===== src/rtl/granule_stage_sequencer_pkg.sv =====
// Shared decoder package for the granule stage sequencer.
//
// Holds the sequencer state encoding, the default frame geometry
// (stages per granule, granules per frame) and the fixed stage index
// constants of the decoder pipeline.
package granule_stage_sequencer_pkg;

  // Default frame geometry.
  localparam int NUM_STAGES_DFLT   = 5;
  localparam int NUM_GRANULES_DFLT = 2;

  // Width of a stage index. This is also the width of ram_owner.
  localparam int STAGE_W = 3;

  // Decoder stage indices, in processing order.
  localparam logic [STAGE_W-1:0] STG_REQUANT   = 3'd0;
  localparam logic [STAGE_W-1:0] STG_STEREO    = 3'd1;
  localparam logic [STAGE_W-1:0] STG_REORDER   = 3'd2;
  localparam logic [STAGE_W-1:0] STG_ANTIALIAS = 3'd3;
  localparam logic [STAGE_W-1:0] STG_IMDCT     = 3'd4;

  typedef enum logic [2:0] {
    ST_IDLE    = 3'd0,
    ST_LAUNCH  = 3'd1,
    ST_WAIT    = 3'd2,
    ST_ADVANCE = 3'd3,
    ST_FINISH  = 3'd4,
    ST_ABORT   = 3'd5
  } seq_state_e;

endpackage


===== src/rtl/granule_stage_sequencer_stage_watchdog.sv =====
// stage_watchdog: per-stage activity watchdog for the granule sequencer.
//
// The count shows the number of cycles since the stage's start pulse.
// It saturates at TIMEOUT and never wraps.
//
// Ports:
//   clk     in   system clock
//   rst     in   synchronous active-high reset (count -> 0)
//   load    in   reload the count with 0 (takes priority over enable)
//   enable  in   advance the count by one (saturating)
//   expired out  high when the next increment would reach TIMEOUT
module stage_watchdog #(
  parameter int TIMEOUT = 4095
) (
  input  logic clk,
  input  logic rst,
  input  logic load,
  input  logic enable,
  output logic expired
);

  localparam int CNT_W = (TIMEOUT < 1) ? 1 : $clog2(TIMEOUT + 1);
  localparam logic [CNT_W-1:0] LIMIT = CNT_W'(TIMEOUT);
  localparam logic [CNT_W-1:0] LAST  = CNT_W'(TIMEOUT - 1);

  logic [CNT_W-1:0] cnt_q, cnt_d;

  always_comb begin
    cnt_d = cnt_q;
    if (load) begin
      cnt_d = '0;
    end else if (enable && (cnt_q != LIMIT)) begin
      cnt_d = cnt_q + CNT_W'(1);
    end
  end

  always_ff @(posedge clk) begin
    if (rst) begin
      cnt_q <= '0;
    end else begin
      cnt_q <= cnt_d;
    end
  end

  // Expire one count early. The sequencer acts on this flag at the clock
  // edge that would take the count to TIMEOUT. As a result, the abort state
  // begins exactly TIMEOUT cycles after the start pulse.
  assign expired = (cnt_q >= LAST);

endmodule


===== src/rtl/granule_stage_sequencer.sv =====
// granule_stage_sequencer: sequences the per-granule decoder stages.
//
// For each granule of a frame, the stages run in the order 0..NUM_STAGES-1.
// Each stage gets a one-cycle start pulse and then has up to TIMEOUT cycles
// to answer with its done bit. If a stage does not answer in time, the frame
// is aborted and a sticky error is raised.
//
// Ports:
//   clk          in   system clock
//   rst          in   synchronous active-high reset
//   frame_start  in   one-cycle request to process one frame
//   stage_done   in   per-stage completion, bit i from stage i
//   stage_ready  out  per-stage one-cycle start pulse
//   ram_owner    out  stage index owning the granule RAM port muxes
//   granule_idx  out  current granule number
//   busy         out  frame in progress
//   frame_done   out  one-cycle pulse when the frame completes
//   timeout_err  out  sticky abort flag, cleared by the next accepted start
module granule_stage_sequencer
  import granule_stage_sequencer_pkg::*;
#(
  parameter int NUM_STAGES   = NUM_STAGES_DFLT,
  parameter int NUM_GRANULES = NUM_GRANULES_DFLT,
  parameter int TIMEOUT      = 4095
) (
  input  logic                  clk,
  input  logic                  rst,
  input  logic                  frame_start,
  input  logic [NUM_STAGES-1:0] stage_done,
  output logic [NUM_STAGES-1:0] stage_ready,
  output logic [STAGE_W-1:0]    ram_owner,
  output logic                  granule_idx,
  output logic                  busy,
  output logic                  frame_done,
  output logic                  timeout_err
);

  localparam logic [STAGE_W-1:0] LAST_STAGE   = STAGE_W'(NUM_STAGES - 1);
  localparam logic               LAST_GRANULE = 1'(NUM_GRANULES - 1);

  seq_state_e         state_q, state_d;
  logic [STAGE_W-1:0] stage_q, stage_d;
  logic               granule_q, granule_d;
  logic               terr_q, terr_d;

  logic               done_sel;
  logic               wd_load;
  logic               wd_en;
  logic               wd_expired;

  // Only the active stage's done bit is considered. Done bits from other
  // stages never reach the FSM.
  always_comb begin
    done_sel = 1'b0;
    for (int i = 0; i < NUM_STAGES; i++) begin
      if (stage_q == STAGE_W'(i)) begin
        done_sel = stage_done[i];
      end
    end
  end

  // The watchdog is reloaded in every state that precedes a LAUNCH, so it
  // reads 0 during the start pulse. It then counts through LAUNCH and WAIT.
  always_comb begin
    wd_load = 1'b0;
    wd_en   = 1'b0;
    case (state_q)
      ST_LAUNCH, ST_WAIT: wd_en   = 1'b1;
      default:            wd_load = 1'b1;
    endcase
  end

  stage_watchdog #(
    .TIMEOUT (TIMEOUT)
  ) u_watchdog (
    .clk     (clk),
    .rst     (rst),
    .load    (wd_load),
    .enable  (wd_en),
    .expired (wd_expired)
  );

  // Next-state logic
  always_comb begin
    state_d   = state_q;
    stage_d   = stage_q;
    granule_d = granule_q;
    terr_d    = terr_q;
    case (state_q)
      ST_IDLE: begin
        if (frame_start) begin
          state_d   = ST_LAUNCH;
          stage_d   = STG_REQUANT;
          granule_d = 1'b0;
          terr_d    = 1'b0;
        end
      end
      ST_LAUNCH: begin
        state_d = ST_WAIT;
      end
      ST_WAIT: begin
        // If done and expiry arrive together, done takes priority.
        if (done_sel) begin
          state_d = ST_ADVANCE;
        end else if (wd_expired) begin
          state_d = ST_ABORT;
          terr_d  = 1'b1;
        end
      end
      ST_ADVANCE: begin
        if (stage_q < LAST_STAGE) begin
          stage_d = stage_q + STAGE_W'(1);
          state_d = ST_LAUNCH;
        end else begin
          stage_d = STG_REQUANT;
          if (granule_q < LAST_GRANULE) begin
            granule_d = granule_q + 1'b1;
            state_d   = ST_LAUNCH;
          end else begin
            state_d = ST_FINISH;
          end
        end
      end
      ST_FINISH: begin
        state_d   = ST_IDLE;
        stage_d   = STG_REQUANT;
        granule_d = 1'b0;
      end
      ST_ABORT: begin
        state_d   = ST_IDLE;
        stage_d   = STG_REQUANT;
        granule_d = 1'b0;
      end
      default: begin
        state_d   = ST_IDLE;
        stage_d   = STG_REQUANT;
        granule_d = 1'b0;
      end
    endcase
  end

  // State register
  always_ff @(posedge clk) begin
    if (rst) begin
      state_q   <= ST_IDLE;
      stage_q   <= '0;
      granule_q <= 1'b0;
      terr_q    <= 1'b0;
    end else begin
      state_q   <= state_d;
      stage_q   <= stage_d;
      granule_q <= granule_d;
      terr_q    <= terr_d;
    end
  end

  // Moore outputs, decoded from registered state only.
  always_comb begin
    stage_ready = '0;
    ram_owner   = '0;
    busy        = 1'b0;
    frame_done  = 1'b0;
    case (state_q)
      ST_LAUNCH: begin
        for (int i = 0; i < NUM_STAGES; i++) begin
          stage_ready[i] = (stage_q == STAGE_W'(i));
        end
        ram_owner = stage_q;
        busy      = 1'b1;
      end
      ST_WAIT, ST_ADVANCE: begin
        ram_owner = stage_q;
        busy      = 1'b1;
      end
      ST_FINISH: begin
        busy       = 1'b1;
        frame_done = 1'b1;
      end
      default: begin
        busy = 1'b0;
      end
    endcase
  end

  assign granule_idx = granule_q;
  assign timeout_err = terr_q;

endmodule


===== config.mk =====
export PLATFORM = asap7
export DESIGN_NAME = granule_stage_sequencer
export DESIGN_NICKNAME = d
export VERILOG_FILES = /design/src/rtl/granule_stage_sequencer_pkg.sv /design/src/rtl/granule_stage_sequencer_stage_watchdog.sv /design/src/rtl/granule_stage_sequencer.sv
export SDC_FILE = /design/constraint.sdc
export NUM_CORES = 1
export LEC_CHECK = 0
export ABC_AREA = 1
export BUFFER_PORTS_ARGS = -buffer_cell BUFx2_ASAP7_75t_R
export CAP_MARGIN = 10
export CORE_AREA = 0.5 0.5 6.6 6.8
export CORNER = WC
export CTS_BUF_LIST = BUFx4_ASAP7_75t_R
export DETAILED_ROUTE_END_ITERATION = 12
export DIE_AREA = 0 0 7.1 7.3
export PLACE_DENSITY_LB_ADDON = 0.1
export SLEW_MARGIN = 0
export SYNTH_ARGS = -nofsm -noshare
export SYNTH_HDL_FRONTEND = slang
export SYNTH_HIERARCHICAL = 1
export SYNTH_MINIMUM_KEEP_SIZE = 0
export SYNTH_SLANG_ARGS = --single-unit

===== constraint.sdc =====
# times in ps, capacitances in fF
create_clock -name clk -period 750 [get_ports clk]
set_input_delay 150 -clock clk [delete_from_list [all_inputs] [get_ports clk]]
set_output_delay 150 -clock clk [all_outputs]
set_load 5 [all_outputs]

======== After elaboration in Yosys (flattened, before gate mapping) ========
Cells that the tools add are included.
storage, ports and cells
  logic and storage cells ................. 65
  input port bits ......................... 8
  flip-flop bits (word level) ............. 20
  output and inout port bits .............. 12
operators by class
  bitwise gates (word level) .............. 1
  add/subtract/negate cells ............... 3
  eq/ne operators ......................... 15
  reduce and logical (&&, ||, !) cells .... 12
  $lt $le $gt $ge ......................... 3
  mux-type cells .......................... 26
operators with widths
  operator                                                                 count
  3-bit 2-to-1 mux                                                         8
  1-bit 2-to-1 mux                                                         13
  12-bit by 1-bit adder with 12-bit output, second input constant          1
  3-bit by 2-bit == test with 1-bit output, second input constant          4
  12-bit greater-or-equal comparator, second input constant                1
  12-bit inequality test, second input constant                            1
  3-bit one-hot mux with 4 select lines                                    1
  3-bit one-hot mux with 3 select lines                                    1
  2-bit inequality test, second input constant                             4
  4-bit AND reduction                                                      2
  3-bit by 1-bit == test with 1-bit output, second input constant          2
  3-bit == test, second input constant                                     2
  3-bit logical NOT                                                        2
  5-bit 2-to-1 mux                                                         1
  2-bit AND reduction                                                      2
  2-bit OR reduction                                                       2
  4-bit OR reduction                                                       1
  3-bit by 1-bit adder with 3-bit output, second input constant            1
  3-bit less-than comparator, second input constant                        1
  3-bit by 2-bit inequality test with 1-bit output, second input constant  1
  1-bit one-hot mux with 3 select lines                                    1
  3-bit OR reduction                                                       1
  2-bit by 1-bit inequality test with 1-bit output, second input constant  1
  1-bit one-hot mux with 2 select lines                                    1
  other kinds (5)                                                          5

======== Longest topological paths before layout ========
Gate-level depths: netlist of run 1.
  depth after elaboration ................. 8
  mapped depth ............................ 10
  mapped depth without buffers ............ 9

======== Hierarchy ========
The synthesis of run 1 kept the hierarchy.
modules (own cells, without submodules)
  module                   cells each  seq. area each (µm²)  times used  area each (µm²)
  stage_watchdog           95          3.499                 1           12.131
  granule_stage_sequencer  95          2.333                 1           10.964

======== Worst setup path before layout of run 1 ========
No wires, ideal clock.
  kind .................................... reg2reg
  from .................................... register state_q[0]
  to ...................................... register u_watchdog.cnt_q[0]
  buffers on the path ..................... 1
  period minus slack after synthesis ...... 425.6 ps
  slack ................................... 324.4 ps
  arrival time ............................ 395.6 ps
  required time ........................... 720.0 ps
  cell stages (with the launch flop) ...... 10
  setup time .............................. 30.0 ps
  cell sequence ........................... DFFHQNx1 > NAND2x2 > NOR2x2 > NOR2x2 > INVx1 > INVx2 > AOI21x1 > BUFx6f > OAI21x1 > NOR2x2
between the ends
  cells in the longest elaborated chain, start to end .. 4
  elaborated cells between the ends (all ways) .. 7
  classes of those cells .................. eq/ne (2); mux (1); bitwise (1); reduce/logical (3)
RTL lines
  element                                                                                                      RTL line                                      source
  start: declaration                                                                                           granule_stage_sequencer.sv:41                 seq_state_e state_q, state_d;
  start signal: assignment                                                                                     granule_stage_sequencer.sv:150                state_q <= state_d;
  3-bit by 2-bit == test with 1-bit output / 3-bit by 1-bit == test with 1-bit output (equally long branches)  granule_stage_sequencer.sv:67                 case (state_q)
  2-bit OR reduction (no line) (*)                                                                             n/a
  1-bit 2-to-1 mux (*)                                                                                         granule_stage_sequencer.sv:67
  via wd_en                                                                                                    granule_stage_sequencer.sv:48                 logic wd_en;
  1-bit logical AND (*)                                                                                        granule_stage_sequencer_stage_watchdog.sv:32  end else if (enable && (cnt_q != LIMIT)) begin
  end signal: assignment                                                                                       granule_stage_sequencer_stage_watchdog.sv:41  cnt_q <= cnt_d;
  end: declaration                                                                                             granule_stage_sequencer_stage_watchdog.sv:26  logic [CNT_W-1:0] cnt_q, cnt_d;
Mark *: on every way through the listed nets, which the timed path passes. The rest lies on a longest branch.
A chain may end at the register's enable or synchronous reset.

======== Worst setup path after layout of run 1 ========
  from .................................... register stage_q[2]
  to ...................................... output stage_ready[2]
between the ends
  cells in the longest elaborated chain, start to end .. 2
RTL lines
  element                                   RTL line                        source
  start: declaration                        granule_stage_sequencer.sv:42   logic [STAGE_W-1:0] stage_q, stage_d;
  start signal: assignment                  granule_stage_sequencer.sv:151  stage_q <= stage_d;
  3-bit by 2-bit == test with 1-bit output  granule_stage_sequencer.sv:166  stage_ready[i] = (stage_q == STAGE_W'(i));
  5-bit 2-to-1 mux                          granule_stage_sequencer.sv:163  case (state_q)
  end: declaration                          granule_stage_sequencer.sv:30   output logic [NUM_STAGES-1:0] stage_ready,
No other way between the ends.

==> results of run 1 <==
worst register-to-register path, stage delays in order, from the launching register on:
cell	delay, ps
DFFHQNx1	113
INVx3	29
NOR2x2	22
AND2x4	43
NOR2x2	26
INVx1	33
INVx2	38
AOI21x1	101
AND2x2	67
NOR2x2	17
path summary, 6_finish.rpt:
path,from,end,slack (ps),cells past startpoint
max,stage_q[2],stage_ready[2],213,4
min,timeout_err,timeout_err,79,1
max reg2reg,state_q[2],u_watchdog/cnt_q[0],259,9
min reg2reg,timeout_err,timeout_err,79,1
registers in the layout, indices dropped and copies added, names as in the netlist:
name / count
state_q: 3
granule_idx: 1
timeout_err: 1
stage_q: 3
u_watchdog/cnt_q: 12
power groups by stage:
stage	combinational (mW)	clock (mW)	sequential, mW
6_report	0.0243	0.0132	0.0285
5_1_grt	0.0254	0.0141	0.0285
4_1_cts	0.0244	0.0133	0.0284
2_1_floorplan	0.0223	0	0.0291
3_5_place_dp	0.0244	0	0.0294
3_3_place_gp	0.0241	0	0.0294
cells by family after synthesis:
logic type	after synthesis	share of synthesized area, %
compound gates	37	18.12
xor+xnor	6	4.167
buf+inv	38	9.407
flops	20	25.25
simple gates	89	43.06
cell type report:
cell class	instances	area, um^2	area share (%)
inverters	33	1.604	6.275
well taps	46	1.341	5.248
flip-flops and latches	20	5.832	22.82
clock buffers	3	0.3062	1.198
repair buffers	19	1.385	5.419
multi-input cells	132	15.09	59.04
cells in the final DEF (no fill, tap or decap), types with 7 or more instances in the layout:
cell type,n
NOR2x1,15
NOR2x2,12
BUFx2,19
AOI21x1,16
INVx1,25
AND3x1,9
NAND3x1,8
AND2x2,10
NAND2x1,17
OAI21x1,11
DFFHQNx1,20
NOR3x1,7
metal layers:
layer  routed length, um  part of all wire, %  track usage (%)
M2                   128                   36            17.39
M3                   203                   57            23.97
M4                    18                  5.0            2.051
M5                     8                  2.2            2.691
M6                     0                    0                0
M7                     0                    0                0
stage by stage:
stage               power [mW]  utilization [%]  instance area, um^2  cells  worst slack (ps)
global route           0.06809            68.05                25.56    253             201.9
global placement       0.05348            67.24                25.25    250             270.5
finish                 0.06592            68.05                25.56    253             213.2
CTS                    0.06619            68.05                25.56    253             212.0
floorplan              0.05136                -                23.09    190             324.4
detailed placement     0.05386            67.24                25.25    250             260.6
==> flow_metrics.py, run 1 <==
metrics = {
    "clock_tree": {
        "cts.reportedPaths.clkPinSlew_ps": 34,
        "cts.path.max_buffers": 2,
        "clockRootBuffer": "BUFx4",
        "htreeDepth": 1,
        "worstSkewPairLatency_ps": 74,
        "post_cts_resized": 0,
        "cts_setup_buffers": 0,
        "cts_tree": "built",
        "hold_buffers": 0,
        "cts_buffers": 3,
        "clock-sinks": 20,
    },
    "logic_synthesis": {
        "yosys_warnings": 33,
        "synth_area_per_cell_um2": 0.1216,
        "ys_seq_area_share_pct": 25.25,
        "synth_area_um2": 23.10,
        "synthCells": 190,
        "synth_common_cells": "25 x INVx1, 20 x DFFHQNx1, 17 x NAND2x1",
        "ys.flop_type": "DFFHQNx1",
        "postSynthNetCount": 198,
        "synthArstFlopShare_pct": 0,
        "yosys.area.top_type": "DFFHQNx1",
        "ys_ff_latch": 20,
        "synth_top_area_share_pct": 25.25,
        "synth_area_leaders": "DFFHQNx1 25%, AOI21x1 8.1%, NOR2x2 7.6%, NAND2x1 6.4%, NOR2x1 5.7%",
        "yosysUniqueCellTypes": 27,
        "synth.most_common_cell": "INVx1",
    },
    "final_layout": {
        "fin_nets": 217,
        "syn_to_final_growth_pct": 10.67,
        "antenna_cells": 0,
        "drive_gt1_share_pct": 33.82,
        "fill_cells": 207,
    },
    "timing": {
        "max_freq_mhz": 1863,
        "finalSetupTns_ps": 0,
        "drv_slew": 0,
        "finalSetupViolCount": 0,
        "worst_slew_pin_slew_ps": 187.7,
        "period_needed_ps": 536.8,
        "finClkSkew_ps": 3.554,
        "fin_crit_sh_pct": 71.58,
        "hold_violations": 0,
        "rsz0062_at_grt": "false",
        "hold_slack_ps": 78.85,
        "maxSlewHeadroom_pct": 41.34,
    },
    "placement": {
        "finalWeightedCongestion": 0.4757,
        "placement.io_buffers": 19,
        "dp_hpwl_um": 304.6,
    },
    "critical_path": {
        "end_kind": "output pin",
        "worst-path-max-fanout": 6,
        "path_buf_inv": 1,
        "path_cells": "NAND2x2 > NOR2x2 > AND2x2 > BUFx2",
        "start_kind": "register",
        "criticalPathCategory": "register to output pin",
        "crit_family": "simple AND/OR/NAND/NOR gates",
        "crit_arrival_ps": 387,
        "required_ps": 600,
        "max_stage_delay_ps": 133,
        "crit_path_top_delay_cell": "DFFHQNx1",
    },
    "worst_hold_path": {
        "hold_class": "register to register",
    },
    "detailed_routing": {
        "routed_wire_length_per_instance_um": 1.415,
        "vias": 1449,
        "wl_um": 358,
        "routed_via_density": 5.727,
        "antenna_left": 0,
        "dr.pass1.iters": 3,
        "drt_iter0_markers": 2,
        "drc_errors": 0,
    },
    "global_routing": {
        "grt_overflow": 0,
        "grt_pass1_wl_um": 618,
        "grt_pass1_vias": 1456,
        "grtUsageTotal_pct": 9.667,
        "grt_max_degree": 13,
    },
    "power_and_ir_drop": {
        "power_frac_comb_pct": 36.9,
        "netSwitchingPower_mw": 0.02591,
        "power_leakage_nw": 302.5,
        "vdd_drop_max_uv": 1291,
        "p_int_mw": 0.03971,
        "p_seq_share_pct": 43.2,
        "power_density_nw_per_um2": 2579,
        "p_clk_share_pct": 20.0,
        "swShare_pct": 39.31,
    },
    "floorplan": {
        "ios": 20,
        "die_h_um": 7.300,
        "dieWidth_um": 7.100,
        "rows": 23,
        "initial_core_util_pct": 61.49,
        "die-area_um2": 51.83,
        "coreArea_um2": 37.56,
    },
    "job": {
        "drv_cap": 0,
    },
    "status": {
        "status": "complete, no violations",
    },
}
Power figures use the tool's default switching activity.
==> run 2, diff against run 1 <==
--- a/config.mk
+++ b/config.mk
@@ -8,11 +8,11 @@
 export ABC_AREA = 1
 export BUFFER_PORTS_ARGS = -buffer_cell BUFx2_ASAP7_75t_R
 export CAP_MARGIN = 10
-export CORE_AREA = 0.5 0.5 6.6 6.8
+export CORE_AREA = 0.5 0.5 7.1 7.3
 export CORNER = WC
 export CTS_BUF_LIST = BUFx4_ASAP7_75t_R
 export DETAILED_ROUTE_END_ITERATION = 12
-export DIE_AREA = 0 0 7.1 7.3
+export DIE_AREA = 0 0 7.6 7.8
 export PLACE_DENSITY_LB_ADDON = 0.1
 export SLEW_MARGIN = 0
 export SYNTH_ARGS = -nofsm -noshare
==> constraint.sdc (replaced) <==
# times in ps, capacitances in fF
create_clock -name clk -period 480 [get_ports clk]
set_input_delay 96 -clock clk [delete_from_list [all_inputs] [get_ports clk]]
set_output_delay 96 -clock clk [all_outputs]
set_load 5 [all_outputs]
==> run 2 against run 1 <==
  * Clock skew up 0.73 ps
  * Worst setup slack lost 200 ps
  * Largest power group unchanged
  * Cell count rose by 5.9%
  * Largest cell class unchanged
  * Via count is 6.6% higher
  * Total power rose by 63%
  * Sequential power rose by 54%
==> flow_metrics.py, run 2 (synthesis gave the netlist of run 1 again) <==
metrics = {
    "critical_path": {
        "required_ps": 384,
        "crit_path_top_delay_cell": "DFFHQNx1",
        "path_cells": "NAND2x2 > NOR2x2 > OR3x1 > BUFx2",
        "max_stage_delay_ps": 110,
        "worstReg2RegStart": "state_q[0]",
        "criticalPathCategory": "register to output pin",
        "crit_start": "state_q[2]",
        "ff2ff_setup_slack_ps": 52,
        "crit_family": "simple AND/OR/NAND/NOR gates",
        "rr_endpoint": "u_watchdog/cnt_q[3]",
        "start_kind": "register",
        "path_buf_inv": 1,
        "ff2ff_path_depth": 10,
        "worst-path-max-fanout": 5,
        "end_kind": "output pin",
        "crit_arrival_ps": 373,
    },
    "global_routing": {
        "grtUsageTotal_pct": 8.747,
        "grt_pass1_wl_um": 654,
        "grt_pass1_vias": 1538,
        "grt_overflow": 0,
        "grt_max_degree": 13,
    },
    "floorplan": {
        "initial_core_util_pct": 52.36,
        "ios": 20,
        "coreArea_um2": 44.10,
        "die-area_um2": 59.28,
        "rows": 25,
        "dieWidth_um": 7.600,
        "die_h_um": 7.800,
    },
    "timing": {
        "worst_slew_pin_slew_ps": 134.0,
        "max_freq_mhz": 2133,
        "fin_crit_sh_pct": 97.66,
        "finClkSkew_ps": 4.289,
        "hold_slack_ps": 52.75,
        "period_needed_ps": 468.8,
        "drv_slew": 0,
        "hold_violations": 0,
        "rsz0062_at_grt": "false",
        "maxSlewHeadroom_pct": 58.11,
        "finalSetupViolCount": 0,
        "finalSetupTns_ps": 0,
    },
    "power_and_ir_drop": {
        "power_density_nw_per_um2": 4056,
        "power.total_mw": 0.1076,
        "power_leakage_nw": 318.8,
        "vdd_drop_max_uv": 1136,
    },
    "placement": {
        "finalWeightedCongestion": 0.5047,
        "dp_hpwl_um": 306.1,
        "dp.cells": 258,
        "placement.io_buffers": 19,
    },
    "detailed_routing": {
        "vias": 1545,
        "wirelength_m2_um": 140,
        "wl_um": 372,
        "wl_m4_um": 20,
        "drc_errors": 0,
        "drt_iter0_markers": 15,
        "routed_wire_length_per_instance_um": 1.388,
        "dr.pass1.iters": 3,
        "antenna_left": 0,
        "wl_m3_um": 202,
        "routed_via_density": 5.765,
    },
    "worst_hold_path": {
        "hp-start": "rst",
        "worstHoldPathCells": 2,
        "hold_class": "input pin to register",
        "hold_path_end": "state_q[1]",
    },
    "final_layout": {
        "layout_commonest_cell": "BUFx2",
        "final_cell_count_no_fill": 268,
        "regMostFlops": "u_watchdog/cnt_q",
        "fill_cells": 241,
        "syn_to_final_growth_pct": 14.83,
        "drive_gt1_share_pct": 38.07,
        "final_cell_mix": "27 x BUFx2, 25 x INVx1, 18 x DFFHQNx1",
        "largestRegisters": "u_watchdog/cnt_q x12, stage_q x3, state_q x3",
        "largest_reg_flops": 12,
        "antenna_cells": 0,
        "fin_nets": 227,
    },
    "clock_tree": {
        "cts_tree": "built",
        "hold_buffers": 0,
        "worstSkewPairLatency_ps": 76,
        "cts_buffers": 3,
        "htreeDepth": 1,
        "cts.path.max_buffers": 2,
        "cts.reportedPaths.clkPinSlew_ps": 37,
        "clock-sinks": 20,
        "clockRootBuffer": "BUFx4",
    },
    "job": {
        "drv_cap": 0,
    },
    "status": {
        "status": "complete, no violations",
    },
}
run 2: cell types whose count changed in the layout (fill, tap and decap cells not counted):
cell and change:
DFFHQNx2 +2, DFFHQNx1 -2, INVx2 +1, BUFx3 +2, BUFx2 +8
run 2: worst max-delay path by stage:
stage / slack, ps / end / depth (start not counted)
after floorplan: 54 / u_watchdog/cnt_q[0] / 9
after global placement: 55 / u_watchdog/cnt_q[0] / 9
after detailed placement: 49 / u_watchdog/cnt_q[0] / 9
after CTS: 6 / busy / 4
after global routing: 2 / stage_ready[2] / 4
final: 11 / busy / 4
run 2: timing repair:
| action | in CTS | in global routing |
|---|---|---|
| resized for setup | 2 | 0 |
| setup endpoints to repair | 3 | 2 |
| setup buffers | 2 | 4 |
run 2: layer usage:
metal / track usage (%) / vias up / part of all wire (%)
M7: 0 / - / 0
M1: - / 654 / -
M3: 19.67 / 48 / 54
M4: 1.966 / 11 / 5.4
M2: 18.12 / 832 / 38
M6: 0 / 0 / 0
M5: 2.288 / 0 / 2.2
run 2: final cells by class:
type                            instances  area (um^2)  area share (%)
Clock inverter                          1      0.05832          0.2199
Timing Repair Buffer                   29        2.143           8.081
Multi-Input combinational cell        132        15.09           56.90
Clock buffer                            3       0.3062           1.154
Tap cell                               50        1.458           5.498
Inverter                               33        1.604           6.047
Sequential cell                        20        5.861           22.10
run 2: worst reg2reg max path: cells and delay by family (launching register included):
kind / cells / stage delay [ps]
DFF: 1 / 104
AOI/OAI and AO/OA: 2 / 39
buffers and inverters: 4 / 145
and+or+nand+nor: 4 / 118
run 2: through the flow:
step	instance area, um^2	setup slack, ps	utilization (%)
6_report	26.52	11.21	60.13
5_1_grt	26.52	2.212	60.13
4_1_cts	26.23	6.337	59.47
3_5_place_dp	25.68	49.24	58.21
3_3_place_gp	25.68	54.66	58.21
2_1_floorplan	23.09	54.38	-
run 2: power by group:
group | leakage, nW | internal (mW) | switching, mW
Clock | 5.66 | 0.00929 | 0.0128
Combinational | 261 | 0.0141 | 0.0272
Sequential | 51.8 | 0.0413 | 0.00259
Total | 319 | 0.0647 | 0.0426
